<file path="config.mk">
export PLATFORM = asap7
export DESIGN_NAME = user_tlp_encoder_flat
export DESIGN_NICKNAME = d
export VERILOG_FILES = /design/src/rtl/user_tlp_encoder_if.sv /design/src/rtl/user_tlp_encoder.sv /design/src/flat_wrapper.sv
export SDC_FILE = /design/constraint.sdc
export NUM_CORES = 1
export LEC_CHECK = 0
export BUFFER_PORTS_ARGS = -buffer_cell BUFx3_ASAP7_75t_R
export CAP_MARGIN = 10
export CORE_UTILIZATION = 40
export CORNER = TC
export CTS_CLUSTER_SIZE = 25
export DETAILED_ROUTE_END_ITERATION = 12
export PLACE_DENSITY = 0.67
export SYNTH_ARGS = -nofsm -noshare
export SYNTH_HDL_FRONTEND = slang
export SYNTH_SLANG_ARGS = --single-unit
export TNS_END_PERCENT = 10
</file>
<file path="constraint.sdc">
# times in ps, capacitances in fF
create_clock -name user_clk -period 180 [get_ports user_clk]
set_input_delay 9 -clock user_clk [delete_from_list [all_inputs] [get_ports user_clk]]
set_output_delay 9 -clock user_clk [all_outputs]
set_load 1 [all_outputs]
</file>
<file path="src/rtl/user_tlp_encoder_if.sv">
// Requester Request (RQ) AXI-Stream channel between the TLP encoder (master)
// and the PCIe core (slave).
interface user_tlp_encoder_if #(
    parameter int C_DATA_WIDTH        = 64,
    parameter int KEEP_WIDTH          = C_DATA_WIDTH / 32,
    parameter int AXI4_RQ_TUSER_WIDTH = 60
);
    logic [C_DATA_WIDTH-1:0]        s_axis_rq_tdata;
    logic [KEEP_WIDTH-1:0]          s_axis_rq_tkeep;
    logic                           s_axis_rq_tlast;
    logic                           s_axis_rq_tvalid;
    logic [AXI4_RQ_TUSER_WIDTH-1:0] s_axis_rq_tuser;
    logic                           s_axis_rq_tready;

    modport master (
        output s_axis_rq_tdata,
        output s_axis_rq_tkeep,
        output s_axis_rq_tlast,
        output s_axis_rq_tvalid,
        output s_axis_rq_tuser,
        input  s_axis_rq_tready
    );

    modport slave (
        input  s_axis_rq_tdata,
        input  s_axis_rq_tkeep,
        input  s_axis_rq_tlast,
        input  s_axis_rq_tvalid,
        input  s_axis_rq_tuser,
        output s_axis_rq_tready
    );
endinterface

</file>
<file path="src/rtl/user_tlp_encoder.sv">
// Requester-request TLP encoder: single-DW MemRd/MemWr onto the RQ AXI-Stream.
// Define RQ_STALL_TIMEOUT_EN to build the tready stall watchdog behind tx_stall.
module user_tlp_encoder #(
    parameter int          TCQ                 = 1,
    parameter int          AXI4_RQ_TUSER_WIDTH = 60,
    parameter logic [15:0] REQUESTER_ID        = 16'h10EE,
    parameter int          C_DATA_WIDTH        = 64,
    parameter int          KEEP_WIDTH          = C_DATA_WIDTH / 32
) (
    input  logic                      user_clk,
    input  logic                      reset_n,
    user_tlp_encoder_if.master        rq,
    input  logic                      tx_start,
    input  logic                      tx_type,
    input  logic [7:0]                tx_tag,
    input  logic [63:0]               tx_addr,
    input  logic [31:0]               tx_data,
    output logic                      tx_busy,
    output logic                      tx_done,
    output logic                      tx_stall
);
    // state | meaning
    // IDLE  | no command in flight, waiting for tx_start
    // BEAT0 | descriptor (128-bit) or descriptor DW0-1 (64-bit)
    // BEAT1 | payload (128-bit) or descriptor DW2-3 (64-bit)
    // BEAT2 | payload (64-bit only)
    typedef enum logic [1:0] {
        IDLE  = 2'd0,
        BEAT0 = 2'd1,
        BEAT1 = 2'd2,
        BEAT2 = 2'd3
    } state_t;

    state_t       state;
    state_t       state_nxt;
    logic         cmd_type;
    logic [7:0]   cmd_tag;
    logic [61:0]  cmd_addr;
    logic [31:0]  cmd_data;
    logic         done;
    logic         active;
    logic         accept;
    logic         last_beat;
    logic [127:0] desc;
    logic         unused_addr_lsb;

    if (C_DATA_WIDTH != 64 && C_DATA_WIDTH != 128) begin : g_bad_width
        $error("user_tlp_encoder: C_DATA_WIDTH must be 64 or 128");
    end
    if (KEEP_WIDTH != C_DATA_WIDTH / 32) begin : g_bad_keep
        $error("user_tlp_encoder: KEEP_WIDTH must equal C_DATA_WIDTH/32");
    end
    if (TCQ < 0) begin : g_bad_tcq
        $error("user_tlp_encoder: TCQ must be non-negative");
    end

    assign unused_addr_lsb = ^tx_addr[1:0];

    assign active = (state != IDLE);
    assign accept = active && rq.s_axis_rq_tready;

    if (C_DATA_WIDTH == 128) begin : g_last128
        assign last_beat = (state == BEAT1) || (state == BEAT0 && !cmd_type);
    end else begin : g_last64
        assign last_beat = (state == BEAT2) || (state == BEAT1 && !cmd_type);
    end

    always_ff @(posedge user_clk) begin
        if (!reset_n) begin
            state <= IDLE;
        end else begin
            state <= state_nxt;
        end
    end

    always_comb begin
        state_nxt = state;
        case (state)
            IDLE:    if (tx_start) state_nxt = BEAT0;
            BEAT0:   if (accept) state_nxt = last_beat ? IDLE : BEAT1;
            BEAT1:   if (accept) state_nxt = last_beat ? IDLE : BEAT2;
            BEAT2:   if (accept) state_nxt = IDLE;
            default: state_nxt = IDLE;
        endcase
    end

    // Command is captured only from IDLE, so a strobe while busy is dropped.
    always_ff @(posedge user_clk) begin
        if (!reset_n) begin
            cmd_type <= 1'b0;
            cmd_tag  <= 8'h00;
            cmd_addr <= '0;
            cmd_data <= 32'h0;
            done     <= 1'b0;
        end else begin
            done <= accept && last_beat;
            if (state == IDLE && tx_start) begin
                cmd_type <= tx_type;
                cmd_tag  <= tx_tag;
                cmd_addr <= tx_addr[63:2];
                cmd_data <= tx_data;
            end
        end
    end

    assign desc = {1'b0, 3'b000, 3'b000, 1'b0, 16'h0000, cmd_tag, REQUESTER_ID,
                   1'b0, 3'b000, cmd_type, 11'd1, cmd_addr, 2'b00};

    assign tx_busy = active;
    assign tx_done = done;

    assign rq.s_axis_rq_tvalid = active;
    assign rq.s_axis_rq_tuser  = active ? AXI4_RQ_TUSER_WIDTH'(8'h0F) : '0;

    if (C_DATA_WIDTH == 128) begin : g_out128
        always_comb begin
            rq.s_axis_rq_tdata = '0;
            rq.s_axis_rq_tkeep = '0;
            rq.s_axis_rq_tlast = 1'b0;
            case (state)
                BEAT0: begin
                    rq.s_axis_rq_tdata = desc;
                    rq.s_axis_rq_tkeep = KEEP_WIDTH'(4'hF);
                    rq.s_axis_rq_tlast = !cmd_type;
                end
                BEAT1: begin
                    rq.s_axis_rq_tdata = {96'h0, cmd_data};
                    rq.s_axis_rq_tkeep = KEEP_WIDTH'(4'h1);
                    rq.s_axis_rq_tlast = 1'b1;
                end
                default: ;
            endcase
        end
    end else begin : g_out64
        always_comb begin
            rq.s_axis_rq_tdata = '0;
            rq.s_axis_rq_tkeep = '0;
            rq.s_axis_rq_tlast = 1'b0;
            case (state)
                BEAT0: begin
                    rq.s_axis_rq_tdata = desc[63:0];
                    rq.s_axis_rq_tkeep = KEEP_WIDTH'(2'b11);
                end
                BEAT1: begin
                    rq.s_axis_rq_tdata = desc[127:64];
                    rq.s_axis_rq_tkeep = KEEP_WIDTH'(2'b11);
                    rq.s_axis_rq_tlast = !cmd_type;
                end
                BEAT2: begin
                    rq.s_axis_rq_tdata = {32'h0, cmd_data};
                    rq.s_axis_rq_tkeep = KEEP_WIDTH'(2'b01);
                    rq.s_axis_rq_tlast = 1'b1;
                end
                default: ;
            endcase
        end
    end

`ifdef RQ_STALL_TIMEOUT_EN
    logic [15:0] stall_cnt;
    logic        stall_flag;

    // Flag is sticky across the rest of the packet; only a new command clears it.
    always_ff @(posedge user_clk) begin
        if (!reset_n) begin
            stall_cnt  <= 16'h0000;
            stall_flag <= 1'b0;
        end else begin
            if (!active || accept) begin
                stall_cnt <= 16'h0000;
            end else if (stall_cnt != 16'hFFFF) begin
                stall_cnt <= stall_cnt + 16'd1;
            end
            if (state == IDLE && tx_start) begin
                stall_flag <= 1'b0;
            end else if (stall_cnt == 16'hFFFF) begin
                stall_flag <= 1'b1;
            end
        end
    end

    assign tx_stall = stall_flag;
`else
    assign tx_stall = 1'b0;
`endif

endmodule

</file>
<file path="src/flat_wrapper.sv">
// flat-port wrapper written by rule: the top's interface ports become plain ports
module user_tlp_encoder_flat 
#(
    parameter int          TCQ                 = 1,
    parameter int          AXI4_RQ_TUSER_WIDTH = 60,
    parameter logic [15:0] REQUESTER_ID        = 16'h10EE,
    parameter int          C_DATA_WIDTH        = 64,
    parameter int          KEEP_WIDTH          = C_DATA_WIDTH / 32
)
  (user_clk, reset_n, tx_start, tx_type, tx_tag, tx_addr, tx_data, tx_busy, tx_done, tx_stall, rq_s_axis_rq_tdata, rq_s_axis_rq_tkeep, rq_s_axis_rq_tlast, rq_s_axis_rq_tvalid, rq_s_axis_rq_tuser, rq_s_axis_rq_tready);
  user_tlp_encoder_if #(.C_DATA_WIDTH(C_DATA_WIDTH), .KEEP_WIDTH(KEEP_WIDTH), .AXI4_RQ_TUSER_WIDTH(AXI4_RQ_TUSER_WIDTH)) rq_i ();
  input  logic user_clk;
  input  logic reset_n;
  input  logic tx_start;
  input  logic tx_type;
  input  logic [7:0] tx_tag;
  input  logic [63:0] tx_addr;
  input  logic [31:0] tx_data;
  output logic tx_busy;
  output logic tx_done;
  output logic tx_stall;
  output wire logic [$bits(rq_i.s_axis_rq_tdata)-1:0] rq_s_axis_rq_tdata;
  output wire logic [$bits(rq_i.s_axis_rq_tkeep)-1:0] rq_s_axis_rq_tkeep;
  output wire logic [$bits(rq_i.s_axis_rq_tlast)-1:0] rq_s_axis_rq_tlast;
  output wire logic [$bits(rq_i.s_axis_rq_tvalid)-1:0] rq_s_axis_rq_tvalid;
  output wire logic [$bits(rq_i.s_axis_rq_tuser)-1:0] rq_s_axis_rq_tuser;
  input wire logic [$bits(rq_i.s_axis_rq_tready)-1:0] rq_s_axis_rq_tready;
  assign rq_s_axis_rq_tdata = rq_i.s_axis_rq_tdata;
  assign rq_s_axis_rq_tkeep = rq_i.s_axis_rq_tkeep;
  assign rq_s_axis_rq_tlast = rq_i.s_axis_rq_tlast;
  assign rq_s_axis_rq_tvalid = rq_i.s_axis_rq_tvalid;
  assign rq_s_axis_rq_tuser = rq_i.s_axis_rq_tuser;
  assign rq_i.s_axis_rq_tready = rq_s_axis_rq_tready;
  user_tlp_encoder #(.TCQ(TCQ), .AXI4_RQ_TUSER_WIDTH(AXI4_RQ_TUSER_WIDTH), .REQUESTER_ID(REQUESTER_ID), .C_DATA_WIDTH(C_DATA_WIDTH), .KEEP_WIDTH(KEEP_WIDTH)) u_core (.user_clk(user_clk), .reset_n(reset_n), .rq(rq_i), .tx_start(tx_start), .tx_type(tx_type), .tx_tag(tx_tag), .tx_addr(tx_addr), .tx_data(tx_data), .tx_busy(tx_busy), .tx_done(tx_done), .tx_stall(tx_stall));
endmodule
</file>
==> results.md, run 1 <==
- # clock sinks: 106
- FP Rows: 50
- Peak supply drop: 0.006608 V
- Ranking of synthesized cells by area: DFFHQNx1, OA211x2, NAND2x1
- TritonCTS Buffers: 9
- Post-synthesis sequential area ratio: 0.4158
- Max frequency: 3.631 GHz
- Critical Path AT: 266 ps
- Drt wl/cell: 1.837 um
- Least-Margin Pin Slew: 113.9 ps
- Util after Layout: 0.6497
- Via count: 7078
- Synth top area share: 0.4158
- Multi-input logic area: 33.64 um^2
- P_leak: 112.1 nW
- I/O Pins: 240
- Cells after Synth: 568
- Post-DP HPWL: 1.278 mm
- Drt total wl: 2.138 mm
- Crit path setup slack, layout: -95.40 ps
- H-tree depth: 3
- Grt total ovfl: 0
- Max-Cap Viols: 0
- PortBufs: 180
- Synth unique cells: 25
- Nets: 1168
- Adder-Cell Fraction of Synth Area: 0
- Final setup violation count: 178
- First-pass DRT Iterations: 4
- Layout Cells excl Fill: 1164
- Share of layout cells above drive strength 1: 0.6570
- Fill count: 800
- Slew Limit Fails: 0
- Pwr dens: 16320 nW/um^2
- Worst-path maximum fanout: 26
- Core ar.: 183.0 um^2
- Synth Register Bits: 106
- Largest net degree at the start of global routing: 66
- Min cycle time layout: 275.4 ps
- Ant. Diodes: 0
- Critical path class: flip-flop to output pin
- Xor-xnor portion of the synthesized cell area: 0
- RSZ-0062 raised after global routing: yes
- Dpl cells: 827
- Via density: 6.081
- HP Start: tx_addr[30]
- Largest family of logic cells by synthesized area: compound AO/OA/AOI/OAI gates
- FF+latch area: 30.92 um^2
- Worst slew margin: 0.6439
- Root buffer cell: BUFx4
- Worst-Skew Late Latency: 67 ps
- Yosys top cell by area: DFFHQNx1
- GPL Wtd Cong: 0.5754
- Die Span X: 15.63 um
- First-pass GRT wire length: 2.977 mm
- TritonCTS clock tree: built
- Area grow syn2layout: 59.91%
- M4 WL: 212 um
- Number of synthesis warnings: 1
- Die ar.: 244.4 um^2
- RR Startpoint: u_core.state[1]
- Mapped Avg Cell Area: 0.1309 um^2
- Simple-Gate Fraction of Synth Area: 0.2073
- Worst Setup SP: u_core.state[1]
- Starting Density: 0.4063
- Wl on M2: 738 um
- Failing checks: negative setup slack
- Clock transition at the registers of the reported paths: 33 ps
- Power, Total: 1.940 mW
- CTS Buffer Depth: 2
- Post-Syn Area: 74.34 um^2
- GRT Resource Usage Total: 0.09316
- Period utilisation layout: 1.530
- CP Launch Type: flip-flop
- Residual DRC: 0
- Hold Crit Class: input port to flip-flop
- Fin. Hold Viols: 0
- Pre-CTS setup slack: -33.21 ps
- Crit end category: output pin
- M3 routed WL: 1.054 mm
- Die height: 15.63 um
- Status: finished, violations left
- Drt initial violations: 146
- Antenna viol nets, final: 0
- Vias in the first global route: 6389
- Clk_skew: 4.912 ps
- CP required: 171 ps
- Compound-Gate Fraction of Synth Area: 0.2338
- Min Hold Slack: 4.998 ps
placed cells by master (no fill, tap or decap), types with 2 or more instances in the layout:
master / instances
BUFx2: 311
BUFx3: 192
NAND2x1: 132
OA211x2: 126
DFFHQNx1: 105
TIELOx1: 57
INVx1: 25
BUFx6f: 22
NOR2x1: 15
NOR2x2: 10
OAI22x1: 9
AO21x1: 9
BUFx4: 9
OR3x1: 8
NAND2x2: 4
BUFx12f: 4
BUFx24: 3
INVx6: 2
OA21x2: 2
BUFx10: 2
BUFx4f: 2
cell usage after synthesis (all sizes together):
master and instances:
AO221 1, OR2 1, AND4 1, INV 27, BUF 112, AO21 9, OA21 2, OR3 8
AND2 1, NAND3 1, AND3 1, NOR2 25, OAI22 9, TIELO 1, OAI21 1, DFFHQN 106
NAND2 135, OA211 126, AOI21 1
per-stage QoR:
step                instance area (um^2)  setup TNS [ps]
floorplan                          77.07           -2990
global placement                   90.59           -4266
detailed placement                 90.59           -4760
CTS                                107.6          -12082
global route                       118.9          -13451
finish                             118.9          -12315
critical path: stages, from the launching register on:
cell	delay [ps]
DFFHQNx2	71
BUFx6f	27
BUFx12f	21
NAND2x1	21
OA211x2	29
BUFx3	17
worst paths after layout:
check	to	slack (ps)	cells after the start
max	rq_s_axis_rq_tdata[25]	-95	5
min	u_core.cmd_addr[28]	5	5
max reg2reg	u_core.cmd_data[26]	-63	7
min reg2reg	u_core.cmd_data[21]	82	2
what timing repair did:
action / in CTS / in global routing
cloned: 3 / 1
setup buffers: 5 / 2
resized for setup: 19 / 17
hold buffers: 172 / 139
setup endpoints to repair: 179 / 179
pin swaps: 9 / 6
endpoints found under the hold margin: 106 / 104
routing by layer:
metal,part of all wire,up-vias,global-route usage
M7,0,-,0
M6,0,0,0
M5,0.062,0,0.04101
M4,0.099,158,0.03639
M3,0.49,509,0.1817
M2,0.35,3621,0.1978
M1,-,2790,-
layout make-up:
class	count	share of cell area
Inverter	27	0.01067
Tie cell	57	0.02097
Clock buffer	12	0.01680
Multi-Input combinational cell	323	0.2829
Clock inverter	4	0.005151
Sequential cell	106	0.2601
Timing Repair Buffer	535	0.3788
Tap cell	100	0.02453
sequential cells by signal (all words and copies together) (netlist names):
signal           cells
u_core.cmd_addr     62
u_core.cmd_data     32
u_core.cmd_tag       8
u_core.cmd_type      1
u_core.state         2
u_core.tx_done       1
logic make-up after synthesis:
kind of cell           after synthesis
AOI/OAI and AO/OA                  149
buffers and inverters              139
DFF                                106
other                                1
and+or+nand+nor                    173
report_power, final:
group          total (mW)  leakage, nW  switching [mW]  internal, mW
sequential          0.846         24.0          0.0605         0.786
combinational       0.600         84.8           0.244         0.356
clock               0.494         3.31           0.255         0.238
total                1.94          112           0.560          1.38
No activity file was read; power rests on OpenSTA's default activity.
==> inputs of run 2 (changes only) <==
--- a/config.mk
+++ b/config.mk
@@ -11,7 +11,7 @@
 export CORNER = TC
 export CTS_CLUSTER_SIZE = 25
 export DETAILED_ROUTE_END_ITERATION = 12
-export PLACE_DENSITY = 0.67
+export PLACE_DENSITY = 0.65
 export SYNTH_ARGS = -nofsm -noshare
 export SYNTH_HDL_FRONTEND = slang
 export SYNTH_SLANG_ARGS = --single-unit
==> constraint.sdc (replaced) <==
# times in ps, capacitances in fF
create_clock -name user_clk -period 310 [get_ports user_clk]
set_input_delay 15.5 -clock user_clk [delete_from_list [all_inputs] [get_ports user_clk]]
set_output_delay 15.5 -clock user_clk [all_outputs]
set_load 1 [all_outputs]
==> run 2 against run 1 <==
The flow now finishes without violations. Final area fell by 11%. Global-route usage fell by 0.36 points. Worst setup slack improved by 100 ps. Largest power group unchanged. Total power fell by 48%. Largest cell class unchanged. First-iteration DRC count fell by 51%. Critical path type unchanged. Combinational power fell by 52%. Clock power fell by 54%.
==> results.md, run 2 (same netlist as run 1, synthesis figures left out) <==
- Status: complete, no violations
- Switch share: 0.3081
- Die Span X: 15.63 um
- Max-Cap Viols: 0
- Pwr dens: 9492 nW/um^2
- I/O Pins: 240
- Core ar.: 183.0 um^2
- Critical Path AT: 286 ps
- GPL Wtd Cong: 0.5461
- Setup TNS Final: 0 ps
- GRT Resource Usage Total: 0.08953
- FP Rows: 50
- CP required: 295 ps
- PortBufs: 180
- Min cycle time layout: 301.9 ps
- P_leak: 94.58 nW
- Drt initial violations: 72
- CP Launch Type: flip-flop
- M4 WL: 229 um
- First-pass DRT Iterations: 4
- Antenna viol nets, final: 0
- Largest net degree at the start of global routing: 107
- Post-DP HPWL: 1.177 mm
- Share of layout cells above drive strength 1: 0.6008
- Clock transition at the registers of the reported paths: 34 ps
- Die ar.: 244.4 um^2
- Grt total ovfl: 0
- Clk pwr share: 0.225
- # clock sinks: 106
- TritonCTS clock tree: built
- Via density: 6.115
- M3 routed WL: 874 um
- Drt wl/cell: 1.780 um
- Drt total wl: 1.855 mm
- Internal: 0.6942 mW
- Most common cell after layout, fill and taps aside: BUFx2
- Leading cell types in the layout, fill and taps excluded: BUFx2, BUFx3, NAND2x1
- Critical path class: flip-flop to output pin
- Hold Crit Class: input port to flip-flop
- Period utilisation layout: 0.9739
- Worst slew margin: 0.2793
- Via count: 6372
- Max frequency: 3.312 GHz
- Residual DRC: 0
- Worst-Skew Late Latency: 69 ps
- Flip-flop count of the largest register after layout: 62
- Psw: 0.3092 mW
- Area grow syn2layout: 42.21%
- Least-Margin Pin Slew: 230.6 ps
- Combinational power share: 0.288
- Die height: 15.63 um
- RSZ-0062 raised after global routing: no
- Slew Limit Fails: 0
- TritonCTS Buffers: 9
- CTS Buffer Depth: 2
- Final instance area: 105.7 um^2
- Clk_skew: 6.180 ps
- Starting Density: 0.4063
- Fin. Hold Viols: 0
- Reg power frac: 0.488
- First-pass GRT wire length: 2.863 mm
- Area post-placement: 87.32 um^2
- Root buffer cell: BUFx4
- Final setup violation count: 0
- Biggest regs: u_core.cmd_addr: 62 flops, u_core.cmd_data: 32 flops, u_core.cmd_tag: 8 flops
- Peak supply drop: 0.003090 V
- Vias in the first global route: 6203
- H-tree depth: 3
- Wl on M2: 638 um
- Crit end category: output pin
- Nets: 1046
- Worst-path maximum fanout: 40
- Ant. Diodes: 0
- Largest reg by FF count: u_core.cmd_addr
## run 2: cell count changes in the layout (fill, tap and decap cells not counted), sizes merged
cell  previous run  this run
BUF            547       423
INV             30        32
## run 2: power groups by stage
stage	Combinational, mW	Sequential (mW)	Clock [mW]
detailed placement	0.236	0.507	0
finish	0.289	0.490	0.225
floorplan	0.194	0.502	0
global placement	0.234	0.506	0
global route	0.304	0.492	0.241
CTS	0.274	0.490	0.230
## run 2: final timing paths
check | start | to | slack [ps] | cells after the start
worst max-delay path | u_core.state[1] | rq_s_axis_rq_tdata[20] | 8 | 4
worst min-delay path | tx_addr[35] | u_core.cmd_addr[33] | 6 | 4
worst max register to register | u_core.state[1] | u_core.cmd_addr[42] | 50 | 4
worst min register to register | u_core.cmd_data[11] | u_core.cmd_data[11] | 82 | 2
## run 2: timing repair
| item | 4_1_cts | 5_1_grt |
|---|---|---|
| gates resized for setup | 7 | 1 |
| setup endpoints to repair | 39 | 63 |
| hold buffers | 165 | 54 |
| pin swaps | 1 | 0 |
| endpoints found under the hold margin | 106 | 32 |
| gates cloned | 1 | 0 |
| setup buffers | 0 | 3 |
## run 2: critical path, stage by stage (launching register included)
cell,delay [ps]
DFFHQNx2,82
BUFx6f,37
NAND2x1,28
OA211x2,29
BUFx3,18
## run 2: metal layers
layer  GRT usage  vias up  share of wire
M1             -     2546              -
M2        0.1850     3254           0.34
M3        0.1725      430           0.47
M4       0.04846      142           0.12
M5       0.03398        0          0.060
M6             0        0              0
M7             0        -              0
## run 2: through the flow
step,util,power [mW],std cells,hold slack [ps],setup WS (ps)
after floorplan,-,0.6961,624,17.35,100.5
after global placement,0.4772,0.7403,803,39.20,49.61
after detailed placement,0.4772,0.7431,803,40.18,47.17
after CTS,0.5548,0.9941,985,-28.68,1.793
after global routing,0.5778,1.037,1042,-0.2040,2.246
final,0.5778,1.004,1042,5.805,8.098
## run 2: final cells by class
type | count | area, um^2
Clock inverter | 6 | 0.9040
Inverter | 27 | 1.225
Sequential cell | 106 | 30.94
Fill cell | 923 | 77.26
Multi-Input combinational cell | 323 | 32.94
Timing Repair Buffer | 413 | 33.27
Tie cell | 57 | 2.493
Clock buffer | 10 | 1.035
Tap cell | 100 | 2.916
==> inputs of run 3 (changes only) <==
--- a/config.mk
+++ b/config.mk
@@ -12,6 +12,7 @@
 export CTS_CLUSTER_SIZE = 25
 export DETAILED_ROUTE_END_ITERATION = 12
 export PLACE_DENSITY = 0.65
+export REMOVE_ABC_BUFFERS = 1
 export SYNTH_ARGS = -nofsm -noshare
 export SYNTH_HDL_FRONTEND = slang
 export SYNTH_SLANG_ARGS = --single-unit
==> run 3 against run 2 <==
Sequential power about the same. Core utilization decreased by 0.14 points. Maximum frequency decreased by 1.6%. Final area decreased by 0.25%. First-iteration DRC count increased to 2.8 times the previous value. Hold slack improved by 2.1 ps. Clock-buffer cell count increased by 4. Flip-flop and latch count unchanged. Clock skew decreased by 2.1 ps. Largest cell class unchanged.
==> results.md, run 3 (same netlist as run 1, synthesis figures left out) <==
- Flip-flop count of the largest register after layout: 62
- Fin. Hold Viols: 0
- Nets: 1035
- Period utilisation layout: 0.9898
- Via density: 6.080
- Residual DRC: 0
- Ant. Diodes: 0
- Via count: 6268
- Drt total wl: 1.783 mm
- Slowest cell delay on critical path: 82 ps
- Most common cell after layout, fill and taps aside: BUFx2
- First-pass GRT wire length: 2.778 mm
- Power, Total: 1.027 mW
- CP top delay family: flip-flops
- Largest net degree at the start of global routing: 110
- TritonCTS clock tree: built
- Final setup violation count: 0
- Critical path class: flip-flop to output pin
- Die Span X: 15.63 um
- Worst slew margin: 0.3167
- Drt wl/cell: 1.729 um
- Max frequency: 3.259 GHz
- Peak supply drop: 0.003706 V
- Max-Cap Viols: 0
- H-tree depth: 3
- Largest reg by FF count: u_core.cmd_addr
- Share of layout cells above drive strength 1: 0.5961
- GPL Wtd Cong: 0.5427
- Pwr dens: 9740 nW/um^2
- Crit end category: output pin
- Die ar.: 244.4 um^2
- Status: complete, no violations
- Grt total ovfl: 0
- # clock sinks: 106
- Clk_skew: 4.088 ps
- Worst-Skew Late Latency: 66 ps
- Slew Limit Fails: 0
- Post-DP HPWL: 1.116 mm
- TritonCTS Buffers: 9
- CP Launch Type: flip-flop
- Starting Density: 0.4063
- Die height: 15.63 um
- PortBufs: 180
- Clock transition at the registers of the reported paths: 31 ps
- Core ar.: 183.0 um^2
- Buf/Inv on CP: 2
- First-pass DRT Iterations: 4
- Dpl cells: 798
- Area grow syn2layout: 41.85%
- Crit-path cells: BUFx6f -> NAND2x1 -> OA211x2 -> BUFx3
- P_leak: 95.19 nW
- Least-Margin Pin Slew: 218.7 ps
- FP Rows: 50
- Vias in the first global route: 6119
- I/O Pins: 240
- Leading cell types in the layout, fill and taps excluded: BUFx2, BUFx3, NAND2x1
- Min cycle time layout: 306.9 ps
- Setup TNS Final: 0 ps
- RSZ-0062 raised after global routing: yes
- Layout Cells excl Fill: 1031
- Biggest regs: u_core.cmd_addr: 62 flops, u_core.cmd_data: 32 flops, u_core.cmd_tag: 8 flops
- Root buffer cell: BUFx4
- CP max-delay cell: DFFHQNx2
- Antenna viol nets, final: 0
- Drt initial violations: 198
- CP required: 295 ps
- Util after Layout: 0.5763
- Hold Crit Class: input port to flip-flop
- Critical Path AT: 291 ps
- Worst-path maximum fanout: 52
- CTS Buffer Depth: 2
- GRT Resource Usage Total: 0.08605
==> run 3: power breakdown <==
part | total, mW | leakage [nW] | switching, mW | internal, mW
combinational | 0.292 | 68.6 | 0.123 | 0.169
sequential | 0.489 | 24.1 | 0.0325 | 0.456
clock | 0.246 | 2.47 | 0.137 | 0.109
==> run 3: layout make-up <==
type / instances / area (um^2)
fillers: 904 / 77.52
tie cells: 57 / 2.493
flip-flops and latches: 106 / 30.94
clock buffers: 14 / 1.779
well taps: 100 / 2.916
multi-input cells: 323 / 32.94
clock inverters: 2 / 0.1750
inverters: 27 / 1.210
repair buffers: 402 / 33.01
==> run 3: per-stage QoR <==
step | hold WS (ps) | setup WS (ps) | cell area (um^2)
after floorplan | 17.35 | -433.5 | 67.39
after global placement | 38.87 | 43.64 | 87.41
after detailed placement | 39.49 | 44.72 | 87.41
after CTS | -26.31 | -3.148 | 101.5
after global routing | 2.351 | -4.299 | 105.5
final | 7.860 | 3.150 | 105.5
==> run 3: timing repair <==
item | CTS | global route
pin swaps | 1 | 0
endpoints found under the setup margin | 40 | 67
hold endpoints to repair | 106 | 23
gates resized for setup | 3 | 1
cloned | 1 | 0
hold buffers | 165 | 45
setup buffers | 0 | 6
==> run 3: worst paths after layout <==
kind                                                to  cells past startpoint               start  slack [ps]
worst min-delay path               u_core.cmd_data[26]                      4         tx_data[26]           8
worst min register to register      u_core.cmd_data[1]                      2  u_core.cmd_data[1]          82
worst max register to register     u_core.cmd_addr[61]                      5     u_core.state[1]           8
worst max-delay path            rq_s_axis_rq_tdata[27]                      4     u_core.state[1]           3
==> run 3: worst register-to-register path: stages, from the launching register on <==
cell and delay [ps]:
DFFHQNx2 78, BUFx3 29, NAND3x2 15, BUFx24 32, NAND2x1 102, OA211x2 33
==> run 3: layer usage <==
layer	up-vias	GRT usage	routed length, um
M4	137	0.03510	192
M1	2525	-	-
M6	0	0	0
M5	0	0.04335	129
M3	411	0.1691	847
M2	3195	0.1750	614
M7	-	0	0
